===== src/rtl/riscv_tag_exc_ctrl.sv =====
// DIFT tag-check exception sequencer: picks one WB violation by fixed priority, records cause/PC, counts it.
// Record/count update one edge after detection; in trap mode holds exc_req_o and stall_o until exc_ack_i.
module riscv_tag_exc_ctrl #(
  parameter  int N_SRC     = 4,
  parameter  int CNT_WIDTH = 16,
  localparam int CAUSE_W   = (N_SRC > 1) ? $clog2(N_SRC) : 1
) (
  input  logic                 clk,
  input  logic                 rst_n,
  input  logic [N_SRC-1:0]     check_exc_i,
  input  logic                 check_valid_i,
  input  logic [31:0]          pc_i,
  input  logic                 trap_en_i,
  input  logic                 flush_i,
  input  logic                 exc_ack_i,
  input  logic                 cnt_clr_i,
  output logic                 exc_req_o,
  output logic                 stall_o,
  output logic [CAUSE_W-1:0]   exc_cause_o,
  output logic [31:0]          exc_pc_o,
  output logic [CNT_WIDTH-1:0] viol_cnt_o,
  output logic                 overflow_o
);

  typedef enum logic {
    IDLE = 1'b0,
    REQ  = 1'b1
  } state_t;

  typedef struct packed {
    logic [CAUSE_W-1:0] cause;
    logic [31:0]        pc;
  } exc_rec_t;

  localparam logic [CNT_WIDTH-1:0] CNT_MAX = {CNT_WIDTH{1'b1}};

  state_t               state_q, state_d;
  exc_rec_t             rec_q, rec_d;
  logic [CAUSE_W-1:0]   sel_idx;
  logic                 sel_found;
  logic                 detected;
  logic [CNT_WIDTH-1:0] cnt_q;
  logic                 ovf_q;

  // Lowest set flag wins; remaining simultaneous flags collapse into this one violation.
  always_comb begin
    sel_idx   = '0;
    sel_found = 1'b0;
    for (int i = 0; i < N_SRC; i++) begin
      if (check_exc_i[i] && !sel_found) begin
        sel_idx   = CAUSE_W'(i);
        sel_found = 1'b1;
      end
    end
  end

  // Inputs are only sampled in IDLE, so an outstanding request is precise and cannot be cancelled.
  assign detected = (state_q == IDLE) && check_valid_i && !flush_i && sel_found;

  always_comb begin
    state_d = state_q;
    rec_d   = rec_q;
    stall_o = 1'b0;
    case (state_q)
      IDLE: begin
        if (detected) begin
          rec_d.cause = sel_idx;
          rec_d.pc    = pc_i;
          if (trap_en_i) begin
            state_d = REQ;
            stall_o = 1'b1;
          end
        end
      end
      REQ: begin
        stall_o = 1'b1;
        if (exc_ack_i) begin
          state_d = IDLE;
        end
      end
      default: begin
        state_d = IDLE;
      end
    endcase
  end

  always_ff @(posedge clk or negedge rst_n) begin
    if (!rst_n) begin
      state_q <= IDLE;
      rec_q   <= '0;
    end else begin
      state_q <= state_d;
      rec_q   <= rec_d;
    end
  end

  // Clear beats a same-cycle increment; saturation holds the count and raises the sticky flag.
  always_ff @(posedge clk or negedge rst_n) begin
    if (!rst_n) begin
      cnt_q <= '0;
      ovf_q <= 1'b0;
    end else if (cnt_clr_i) begin
      cnt_q <= '0;
      ovf_q <= 1'b0;
    end else if (detected) begin
      if (cnt_q == CNT_MAX) begin
        ovf_q <= 1'b1;
      end else begin
        cnt_q <= cnt_q + 1'b1;
      end
    end
  end

  assign exc_req_o   = (state_q == REQ);
  assign exc_cause_o = rec_q.cause;
  assign exc_pc_o    = rec_q.pc;
  assign viol_cnt_o  = cnt_q;
  assign overflow_o  = ovf_q;

endmodule


===== config.mk =====
export PLATFORM = ihp-sg13g2
export DESIGN_NAME = riscv_tag_exc_ctrl
export DESIGN_NICKNAME = d
export VERILOG_FILES = /design/src/rtl/riscv_tag_exc_ctrl.sv
export SDC_FILE = /design/constraint.sdc
export NUM_CORES = 1
export LEC_CHECK = 0
export BUFFER_PORTS_ARGS = -buffer_cell sg13g2_buf_4
export CAP_MARGIN = 30
export CORE_AREA = 18 18 112 115
export CTS_CLUSTER_SIZE = 5
export DETAILED_ROUTE_END_ITERATION = 7
export DIE_AREA = 0 0 130 133
export PLACE_DENSITY = 0.8
export SLEW_MARGIN = 20
export SYNTH_ARGS = -nofsm -noshare
export SYNTH_HDL_FRONTEND = slang
export SYNTH_SLANG_ARGS = --single-unit

===== constraint.sdc =====
create_clock -name clk -period 1.3 [get_ports clk]
set_input_delay 0.065 -clock clk [delete_from_list [all_inputs] [get_ports clk]]
set_output_delay 0.065 -clock clk [all_outputs]
set_load 0.05 [all_outputs]

==> impl_metrics.yaml, run 1 <==
synthesis:
  synth.area.top_cells: "dfrbpq_1, mux2_1, nor4_1"
  syn_nets: 245
  synth-simple-area-share_pct: 15.8
  syn_area_mm2: 0.00425
  synth.most_common_cell: "dfrbpq_1"
  synth.mux.area_fraction_pct: 15.4
  synthFlopType: "dfrbpq_1"
  synth_compound_area_share_pct: 6.10
  ys_types: 23
  ys_warn_count: 1
  synthXorXnorAreaFrac_pct: 0
  synth_comb_area_leader: "simple AND/OR/NAND/NOR gates"
  synthTopCellsByCount: "dfrbpq_1, mux2_1, inv_1, nor2_1"
  synthCells: 202
  yosysSeqAreaShare_pct: 59.9
  postSynthAreaPerCell_um2: 21.1
  synth_top_area_share_pct: 59.9
  yosys.area.top_type: "dfrbpq_1"
  ys_ff_latch: 52
layout:
  post-route-cell-area_mm2: 0.00617
  n_fill_cell: 422
  final_layout_size_suffix_gt1_share_pct: 32.7
  finalNonFillerCells: 343
  multi_input_area_mm2: 0.00159
  area_delta_synth_final_pct: 45.0
  diodes: 0
  finalNetCount: 384
  seq_area_mm2: 0.00255
timing:
  drv_fanout: 0
  fmax_ghz: 0.810
  whs_ps: 27.2
  finClkSkew_ps: 7.76
  finalHoldViolCount: 0
  max_slew_margin_pct: 90.8
  period_share_pct: 95.0
  fin_crit_ps: 1230
  setup_violations: 0
  worst_slew_pin_slew_ps: 230
  slew_violations: 0
  worst_slack_ps: 65.1
floorplanning:
  core_mm2: 0.00885
  ios: 96
  start_util_pct: 48.1
  die_w_um: 130
  die_area_mm2: 0.0173
  dieHeight_um: 133
  n_tap_cell: 0
  rows: 25
setup_path:
  crit_top_cell: "buf_4"
  required_ps: 1240
  ff2ff_setup_slack_ps: 70
  critPathKind: "in -> out"
  max_stage_delay_ps: 360
  crit_path_start_kind: "input pin"
  reg2reg_to: "exc_pc_o[22]"
  slowest_stage: "dlygate4sd3_1"
  regToRegStartpoint: "exc_req_o"
  cp-startpoint: "check_exc_i[0]"
  crit_chain: "dlygate4sd3_1 -> buf_4 -> nor4_1 -> nor3_1 -> buf_2 -> a21o_1 -> buf_4"
  crit_path_max_fanout: 5
  critPathCaptureType: "output pin"
  r2r_cells: 6
  crit_arrival_ps: 1170
clocking:
  cts.sinks: 52
  clkLatencyLatePin_ps: 230
  path_clk_slew_ps: 50
  clockBufferDepth: 2
  cts_tree: "built"
  htree_num_levels: 3
  root_buffer: "buf_4"
  numCtsBuffers: 9
grt:
  grt_usage_pct: 7.37
  grt_pass1_vias: 1985
  antenna_found_initial: 0
  overflow: 0
  grt_pass1_wl_um: 13800
  grt_max_degree: 9
drt:
  first_iter_violations: 95
  dr.pass1.iters: 4
  wire_per_inst_um: 27.1
  ant_nets: 0
  vias: 1948
  drt-total-wl_um: 9300
  via_per_inst: 5.68
  drcViolationCount: 0
place:
  placed_area_mm2: 0.00576
  dp_hpwl_um: 7520
  place_congestion: 0.544
  preCtsSetupSlack_ps: 106
  portBuffers: 95
  dp_cells: 314
hold_path:
  min-delay-path-class: "in -> reg"
  min-delay-start: "pc_i[28]"
  whs_path_depth: 2
  holdPathEnd: "exc_pc_o[28]"
pwr:
  irDropWorstVdd_uv: 3960
  power_density_mw_per_mm2: 657
  power_leakage_nw: 216
run:
  max_cap_violations: 0
status:
  status: "finished, final reports clean"
==> sequential cells by signal, summed over array words and instances (netlist names) <==
signal	count
exc_pc_o	32
viol_cnt_o	16
overflow_o	1
exc_req_o	1
exc_cause_o	2
==> cells by family (layout without fill, tap and decap cells) <==
logic type	after synthesis	count (layout)
compound gates	23	23
flops	52	52
buf+inv	19	160
mux	36	36
simple gates	72	72
==> metrics by stage <==
stage                     total power, mW  util (%)  TNS (ps)
final                                4.05      69.7         0
after global routing                 4.19      69.7     -3.34
after CTS                            4.06      67.0         0
after detailed placement             3.46      65.1         0
after global placement               3.44      65.1         0
after floorplan                      3.03         -         0
==> final cells by class <==
class	instances	area share, %
Sequential cell	52	41.3
Clock inverter	4	0.353
Timing Repair Buffer	134	29.2
Clock buffer	9	2.12
Multi-Input combinational cell	131	25.9
Inverter	13	1.15
==> worst max-delay path by stage <==
stage,end,slack [ps],depth (start not counted)
finish,stall_o,70,7
global route,stall_o,-3,5
CTS,stall_o,10,5
detailed placement,exc_pc_o[14],110,5
global placement,viol_cnt_o[7],140,4
floorplan,viol_cnt_o[13],40,4
==> layer usage <==
| layer | part of all wire (%) | global-route usage (%) | wire length [um] |
|---|---|---|---|
| Metal5 | 0 | 0 | 0 |
| Metal4 | 0.84 | 0 | 78 |
| Metal3 | 45 | 11.5 | 4170 |
| Metal2 | 54 | 19.0 | 5050 |
==> layout by cell type, fill, tap and decap left out, drive strengths merged <==
master / n
dfrbpq: 52
a21oi: 6
nand2: 10
a221oi: 7
nor2: 11
a21o: 3
mux2: 36
nor3: 6
nor2b: 6
or4: 3
or2: 2
nand4: 5
nor4: 10
and3: 2
dlygate4sd3: 14
o21ai: 6
and2: 6
nand2b: 3
inv: 17
a22oi: 1
buf: 129
nand3: 8
==> worst max-delay path, delay by kind of cell <==
| kind | cells | cell delay, ps |
|---|---|---|
| AND/OR/NAND/NOR | 2 | 310 |
| AO/OA/AOI/OAI | 1 | 130 |
| buffers and inverters | 4 | 660 |
==> report_power, final <==
group          total (mW)  internal (mW)  switching, mW
registers            2.49           2.41         0.0807
clock network       0.601          0.265          0.337
logic               0.957          0.422          0.534
total                4.05           3.10          0.952
==> repair_timing <==
action,CTS,global route
setup buffers,0,2
hold buffers,1,13
endpoints found under the hold margin,1,16
setup endpoints to repair,0,2
resized for setup,0,2
Power figures use the tool's default switching activity.
==> run 2: changes to the inputs <==
ABC_AREA = 1   (was not set)
CORE_AREA = 18 18 117 120   (was 18 18 112 115)
DIE_AREA = 0 0 135 138   (was 0 0 130 133)
PLACE_DENSITY = 0.76   (was 0.8)
clock period = 1.13 ns   (was 1.3 ns; I/O delays follow)
==> run 2 against run 1 <==
  * The run now ends with setup timing unresolved
  * Via count rose by 7.1%
  * Power rose by 17%
  * Combinational power increased by 20%
  * Non-clock buffer count increased by 35
  * Worst hold slack worse by 10 ps
  * Largest cell class unchanged
==> impl_metrics.yaml, run 2 <==
synthesis:
  syn_nets: 267
  yosysSeqAreaShare_pct: 60.1
  synthCells: 224
  synth.area.top_cells: "dfrbpq_1, mux2_1, nand2_1"
  ys_ff_latch: 52
  ys_types: 17
  ys_warn_count: 1
  yosys.area.top_type: "dfrbpq_1"
  syn_area_mm2: 0.00424
  synth.most_common_cell: "dfrbpq_1"
  synth_top_area_share_pct: 60.1
  synthFlopType: "dfrbpq_1"
  synthTopCellsByCount: "dfrbpq_1, nand2_1, mux2_1, inv_1"
  postSynthAreaPerCell_um2: 18.9
timing:
  finalSetupTns_ps: -5780
  max_slew_margin_pct: 91.3
  worst_slack_ps: -396
  setup_violations: 17
  fin_crit_ps: 1530
  fmax_ghz: 0.655
  period_share_pct: 135
  slew_violations: 0
  worst_slew_pin_slew_ps: 217
  rsz0062_at_grt: "true"
  finalHoldViolCount: 0
  drv_fanout: 0
  finClkSkew_ps: 9.25
setup_path:
  r2r_cells: 16
  critPathCaptureType: "flip-flop"
  critPathKind: "reg -> reg"
  regToRegStartpoint: "viol_cnt_o[0]"
  ff2ff_setup_slack_ps: -400
  required_ps: 1240
  cp-startpoint: "viol_cnt_o[0]"
  crit_arrival_ps: 1640
  crit_path_max_fanout: 2
  setup.worst_path.end: "viol_cnt_o[8]"
  crit_path_start_kind: "flip-flop"
  reg2reg_to: "viol_cnt_o[8]"
run:
  max_cap_violations: 0
layout:
  layout_commonest_cell: "buf_4"
  finalNonFillerCells: 400
  finalNetCount: 438
  final_layout_size_suffix_gt1_share_pct: 36.3
  diodes: 0
  largest_reg_flops: 32
  final_cell_mix: "buf_4, buf_1, dfrbpq_1"
  area_delta_synth_final_pct: 54.0
clocking:
  cts.sinks: 52
  numCtsBuffers: 9
  clkLatencyLatePin_ps: 230
  cts_tree: "built"
  htree_num_levels: 3
  root_buffer: "buf_4"
  clockBufferDepth: 2
  path_clk_slew_ps: 50
grt:
  grt_pass1_wl_um: 15000
  grt_pass1_vias: 2169
  grt_usage_pct: 7.24
  overflow: 0
  antenna_found_initial: 0
  grt_max_degree: 9
drt:
  via_per_inst: 5.22
  drcViolationCount: 0
  drt-total-wl_um: 9950
  ant_nets: 0
  wire_per_inst_um: 24.9
  vias: 2087
  first_iter_violations: 162
  dr.pass1.iters: 4
floorplanning:
  rows: 26
  core_mm2: 0.00967
  n_tap_cell: 0
  start_util_pct: 43.8
  dieHeight_um: 138
  ios: 96
  die_area_mm2: 0.0186
  die_w_um: 135
pwr:
  irDropWorstVdd_uv: 5150
  power_leakage_nw: 249
  power_density_mw_per_mm2: 728
status:
  failed_checks: "setup timing"
  status: "finished with violations"
place:
  portBuffers: 95
  dp_cells: 359
  dp_hpwl_um: 7890
  place_congestion: 0.521
hold_path:
  min-delay-path-class: "in -> reg"
  whs_path_depth: 2
-- run 2: cell count changes after synthesis, sizes merged, moves of 8 or more --
| cell | before | now |
|---|---|---|
| nor4 | 10 | 1 |
| nand2 | 10 | 40 |
| nor2 | 11 | 19 |
| nor3 | 6 | 19 |
| inv | 13 | 24 |
| nand3 | 8 | 19 |
-- run 2: cell families after synthesis --
group | count (synthesis) | synth area share, %
multiplexers | 32 | 13.7
AO/OA/AOI/OAI | 6 | 1.37
flip-flops | 52 | 60.1
AND/OR/NAND/NOR | 101 | 20.0
buffers and inverters | 33 | 4.84
-- run 2: routing by layer --
layer	up-vias	routed length, um	global-route usage, %
Metal3	27	3740	10.1
Metal5	-	0	0
Metal2	931	6040	19.9
Metal4	0	168	0
Metal1	1129	-	-
-- run 2: power by group --
group	total [mW]	internal (mW)	switching [mW]
combinational	1.15	0.504	0.644
sequential	2.88	2.78	0.0930
clock	0.731	0.334	0.396
-- run 2: worst min-delay path by stage --
stage,from,slack [ps],endpoint
final,pc_i[11],20,exc_pc_o[11]
after global routing,pc_i[11],-6,exc_pc_o[11]
after CTS,pc_i[0],3,exc_pc_o[0]
after global placement,exc_ack_i,200,exc_req_o
after detailed placement,exc_ack_i,230,exc_req_o
after floorplan,exc_ack_i,130,exc_req_o
-- run 2: what timing repair did --
action | in CTS | in global routing
endpoints found under the setup margin | 23 | 28
pin swaps | 1 | 2
hold endpoints to repair | 1 | 12
hold buffers | 1 | 12
setup buffers | 12 | 1
gates resized for setup | 7 | 20
-- run 2: layout make-up --
| cell class | instances | area [um2] |
|---|---|---|
| multi-input cells | 139 | 1560 |
| clock buffers | 12 | 152 |
| flip-flops and latches | 52 | 2560 |
| clock inverters | 4 | 21.8 |
| inverters | 24 | 134 |
| repair buffers | 169 | 2100 |
| fillers | 469 | 3140 |
-- run 2: worst max-delay path: stages (launching register included) --
cell	delay (ps)
dfrbpq_2	200
nand2_2	60
nor3_2	80
nand4_1	160
buf_1	110
buf_1	70
buf_1	80
buf_1	70
buf_1	60
buf_1	60
buf_1	60
buf_1	70
nor2_1	80
nor2_1	60
nor3_2	80
nand2_2	70
nand2_2	30
-- run 2: metrics by stage --
stage	setup WS (ps)	utilization (%)	total power, mW	hold slack (ps)	cell area (um2)
after floorplan	-555	-	3.50	130	4250
after global placement	-268	61.2	4.00	202	5920
after detailed placement	-313	61.3	4.02	227	5930
after CTS	-311	64.6	4.75	3.07	6240
after global routing	-550	67.5	4.92	-6.13	6530
final	-396	67.5	4.75	17.0	6530
==> run 3: changes to the inputs <==
CAP_MARGIN = not set   (was 30)
CORE_AREA = 20 20 119 122   (was 18 18 117 120)
DIE_AREA = 0 0 139 142   (was 0 0 135 138)
==> run 3 against run 2 <==
  * The run still ends with setup timing unresolved
  * Worst setup slack better by 1.3 ps
  * Via count increased by 3.8%
  * Sequential cell count unchanged
  * Maximum frequency about the same
  * Die area increased by 5.9%
  * Critical path type unchanged
==> impl_metrics.yaml, run 3 (synthesized netlist as in run 2, its figures left out) <==
status:
  status: "finished with violations"
  failed_checks: "setup timing"
setup_path:
  slowest_stage: "dfrbpq_2"
  reg2reg_to: "viol_cnt_o[6]"
  regToRegStartpoint: "viol_cnt_o[0]"
  crit_path_start_kind: "flip-flop"
  cp.buffers_inverters: 1
  critPathCaptureType: "flip-flop"
  crit_arrival_ps: 1640
  crit_family: "simple AND/OR/NAND/NOR gates"
  max_stage_delay_ps: 200
  required_ps: 1250
  crit_path_max_fanout: 5
  critPathKind: "reg -> reg"
  r2r_cells: 11
  crit_chain: "nand2_2 -> nor3_2 -> nand4_1 -> nor3_2 -> nand4_1 -> nor3_2 -> nand3_1 -> nand2_2 -> buf_4 -> nand3_1 -> nand2_2"
  ff2ff_setup_slack_ps: -390
layout:
  seq_area_mm2: 0.00256
  layout_commonest_cell: "buf_4"
  finalNonFillerCells: 416
  multi_input_area_mm2: 0.00153
  final_layout_size_suffix_gt1_share_pct: 32.9
  area_delta_synth_final_pct: 59.6
  final_cell_mix: "buf_4, buf_1, dfrbpq_1"
  final_util_pct: 70.0
  finalNetCount: 454
  n_fill_cell: 423
  diodes: 0
  largest_reg_flops: 32
grt:
  grt_pass1_vias: 2160
  gr-usage-metal2_pct: 20.2
  metal3_usage_pct: 9.78
  grt_pass1_wl_um: 15400
  grt_usage_pct: 7.12
  overflow: 0
  grt_max_degree: 9
  busiest_layer: "Metal2"
  antenna_found_initial: 0
  use_metal4_pct: 0
timing:
  rsz0062_at_grt: "true"
  max_slew_margin_pct: 90.5
  fin_crit_ps: 1520
  fmax_ghz: 0.656
  finClkSkew_ps: 11.6
  finalHoldViolCount: 0
  drv_fanout: 0
  slew_violations: 0
  setup_violations: 17
  period_share_pct: 135
  worst_slew_pin_slew_ps: 238
  worst_slack_ps: -395
run:
  max_cap_violations: 0
hold_path:
  min-delay-path-class: "in -> reg"
  min-delay-start: "pc_i[23]"
  whs_path_depth: 2
  holdPathEnd: "exc_pc_o[23]"
drt:
  via_per_inst: 5.21
  drcViolationCount: 0
  dr.pass1.iters: 4
  vias: 2167
  ant_nets: 0
  wire_per_inst_um: 25.2
  drt-total-wl_um: 10500
  first_iter_violations: 151
clocking:
  clkLatencyLatePin_ps: 240
  root_buffer: "buf_4"
  htree_num_levels: 3
  cts_tree: "built"
  clockBufferDepth: 2
  path_clk_slew_ps: 50
  numCtsBuffers: 9
  cts.sinks: 52
place:
  dp_hpwl_um: 8110
  place_congestion: 0.513
  dp_cells: 364
  portBuffers: 95
floorplanning:
  n_tap_cell: 0
  core_mm2: 0.00967
  ios: 96
  die_area_mm2: 0.0197
  start_util_pct: 43.8
  rows: 26
  die_w_um: 139
  dieHeight_um: 142
pwr:
  irDropWorstVdd_uv: 7150
  power_density_mw_per_mm2: 712
  power_leakage_nw: 247
run 3: cell types whose count changed in the layout (fill, tap and decap cells not counted):
cell | previous run | this run
dlygate4sd3_1 | 13 | 28
buf_2 | 8 | 4
nand2_1 | 24 | 28
nand2_2 | 16 | 12
buf_1 | 52 | 55
buf_4 | 105 | 106
buf_8 | 3 | 4
nor3_1 | 14 | 15
nor3_2 | 5 | 4
nor4_1 | 0 | 1
nor4_2 | 1 | 0
run 3: layout make-up:
cell class | instances | area share [%]
multi-input combinational | 139 | 22.6
inverter | 24 | 1.98
timing repair buffer | 185 | 35.1
clock buffer | 12 | 2.25
clock inverter | 4 | 0.322
sequential | 52 | 37.8
run 3: report_power, final:
part           switching, mW  internal, mW
clock network          0.416         0.334
registers             0.0922          2.78
logic                  0.655         0.539
run 3: per-layer routing:
layer / vias to the layer above / wire length [um]
Metal5: - / 0
Metal4: 0 / 296
Metal3: 41 / 4010
Metal2: 966 / 6190
Metal1: 1160 / -
run 3: per-stage QoR:
step	setup TNS (ps)	setup WS (ps)	power (mW)	cell area (um2)	hold slack [ps]
after floorplan	-8640	-555	3.50	4250	130
after global placement	-4130	-260	4.01	5990	204
after detailed placement	-5120	-328	4.03	5990	218
after CTS	-5100	-328	4.80	6350	1.37
after global routing	-8930	-568	4.99	6770	0.411
final	-6090	-395	4.82	6770	17.0
run 3: what timing repair did:
action                                  4_1_cts  5_1_grt
resized for setup                             7       12
pin swaps                                     2        3
endpoints found under the setup margin       18       25
setup buffers                                 5        4
gates cloned                                  0        0
hold endpoints to repair                      7       20
hold buffers                                  8       20
run 3: worst max-delay path by stage:
stage,startpoint,to,slack (ps),depth (start not counted)
6_report,viol_cnt_o[0],viol_cnt_o[6],-390,11
5_1_grt,viol_cnt_o[0],viol_cnt_o[14],-570,12
4_1_cts,viol_cnt_o[0],viol_cnt_o[6],-330,12
3_5_place_dp,viol_cnt_o[0],viol_cnt_o[6],-330,12
3_3_place_gp,viol_cnt_o[0],viol_cnt_o[7],-260,12
2_1_floorplan,viol_cnt_o[0],viol_cnt_o[14],-550,12
run 3: worst reg2reg max path: cells and delay by family (launching register included):
family                 cells  stage delay (ps)
DFF                        1              200
buffers and inverters      1              130
and+or+nand+nor           10             1080
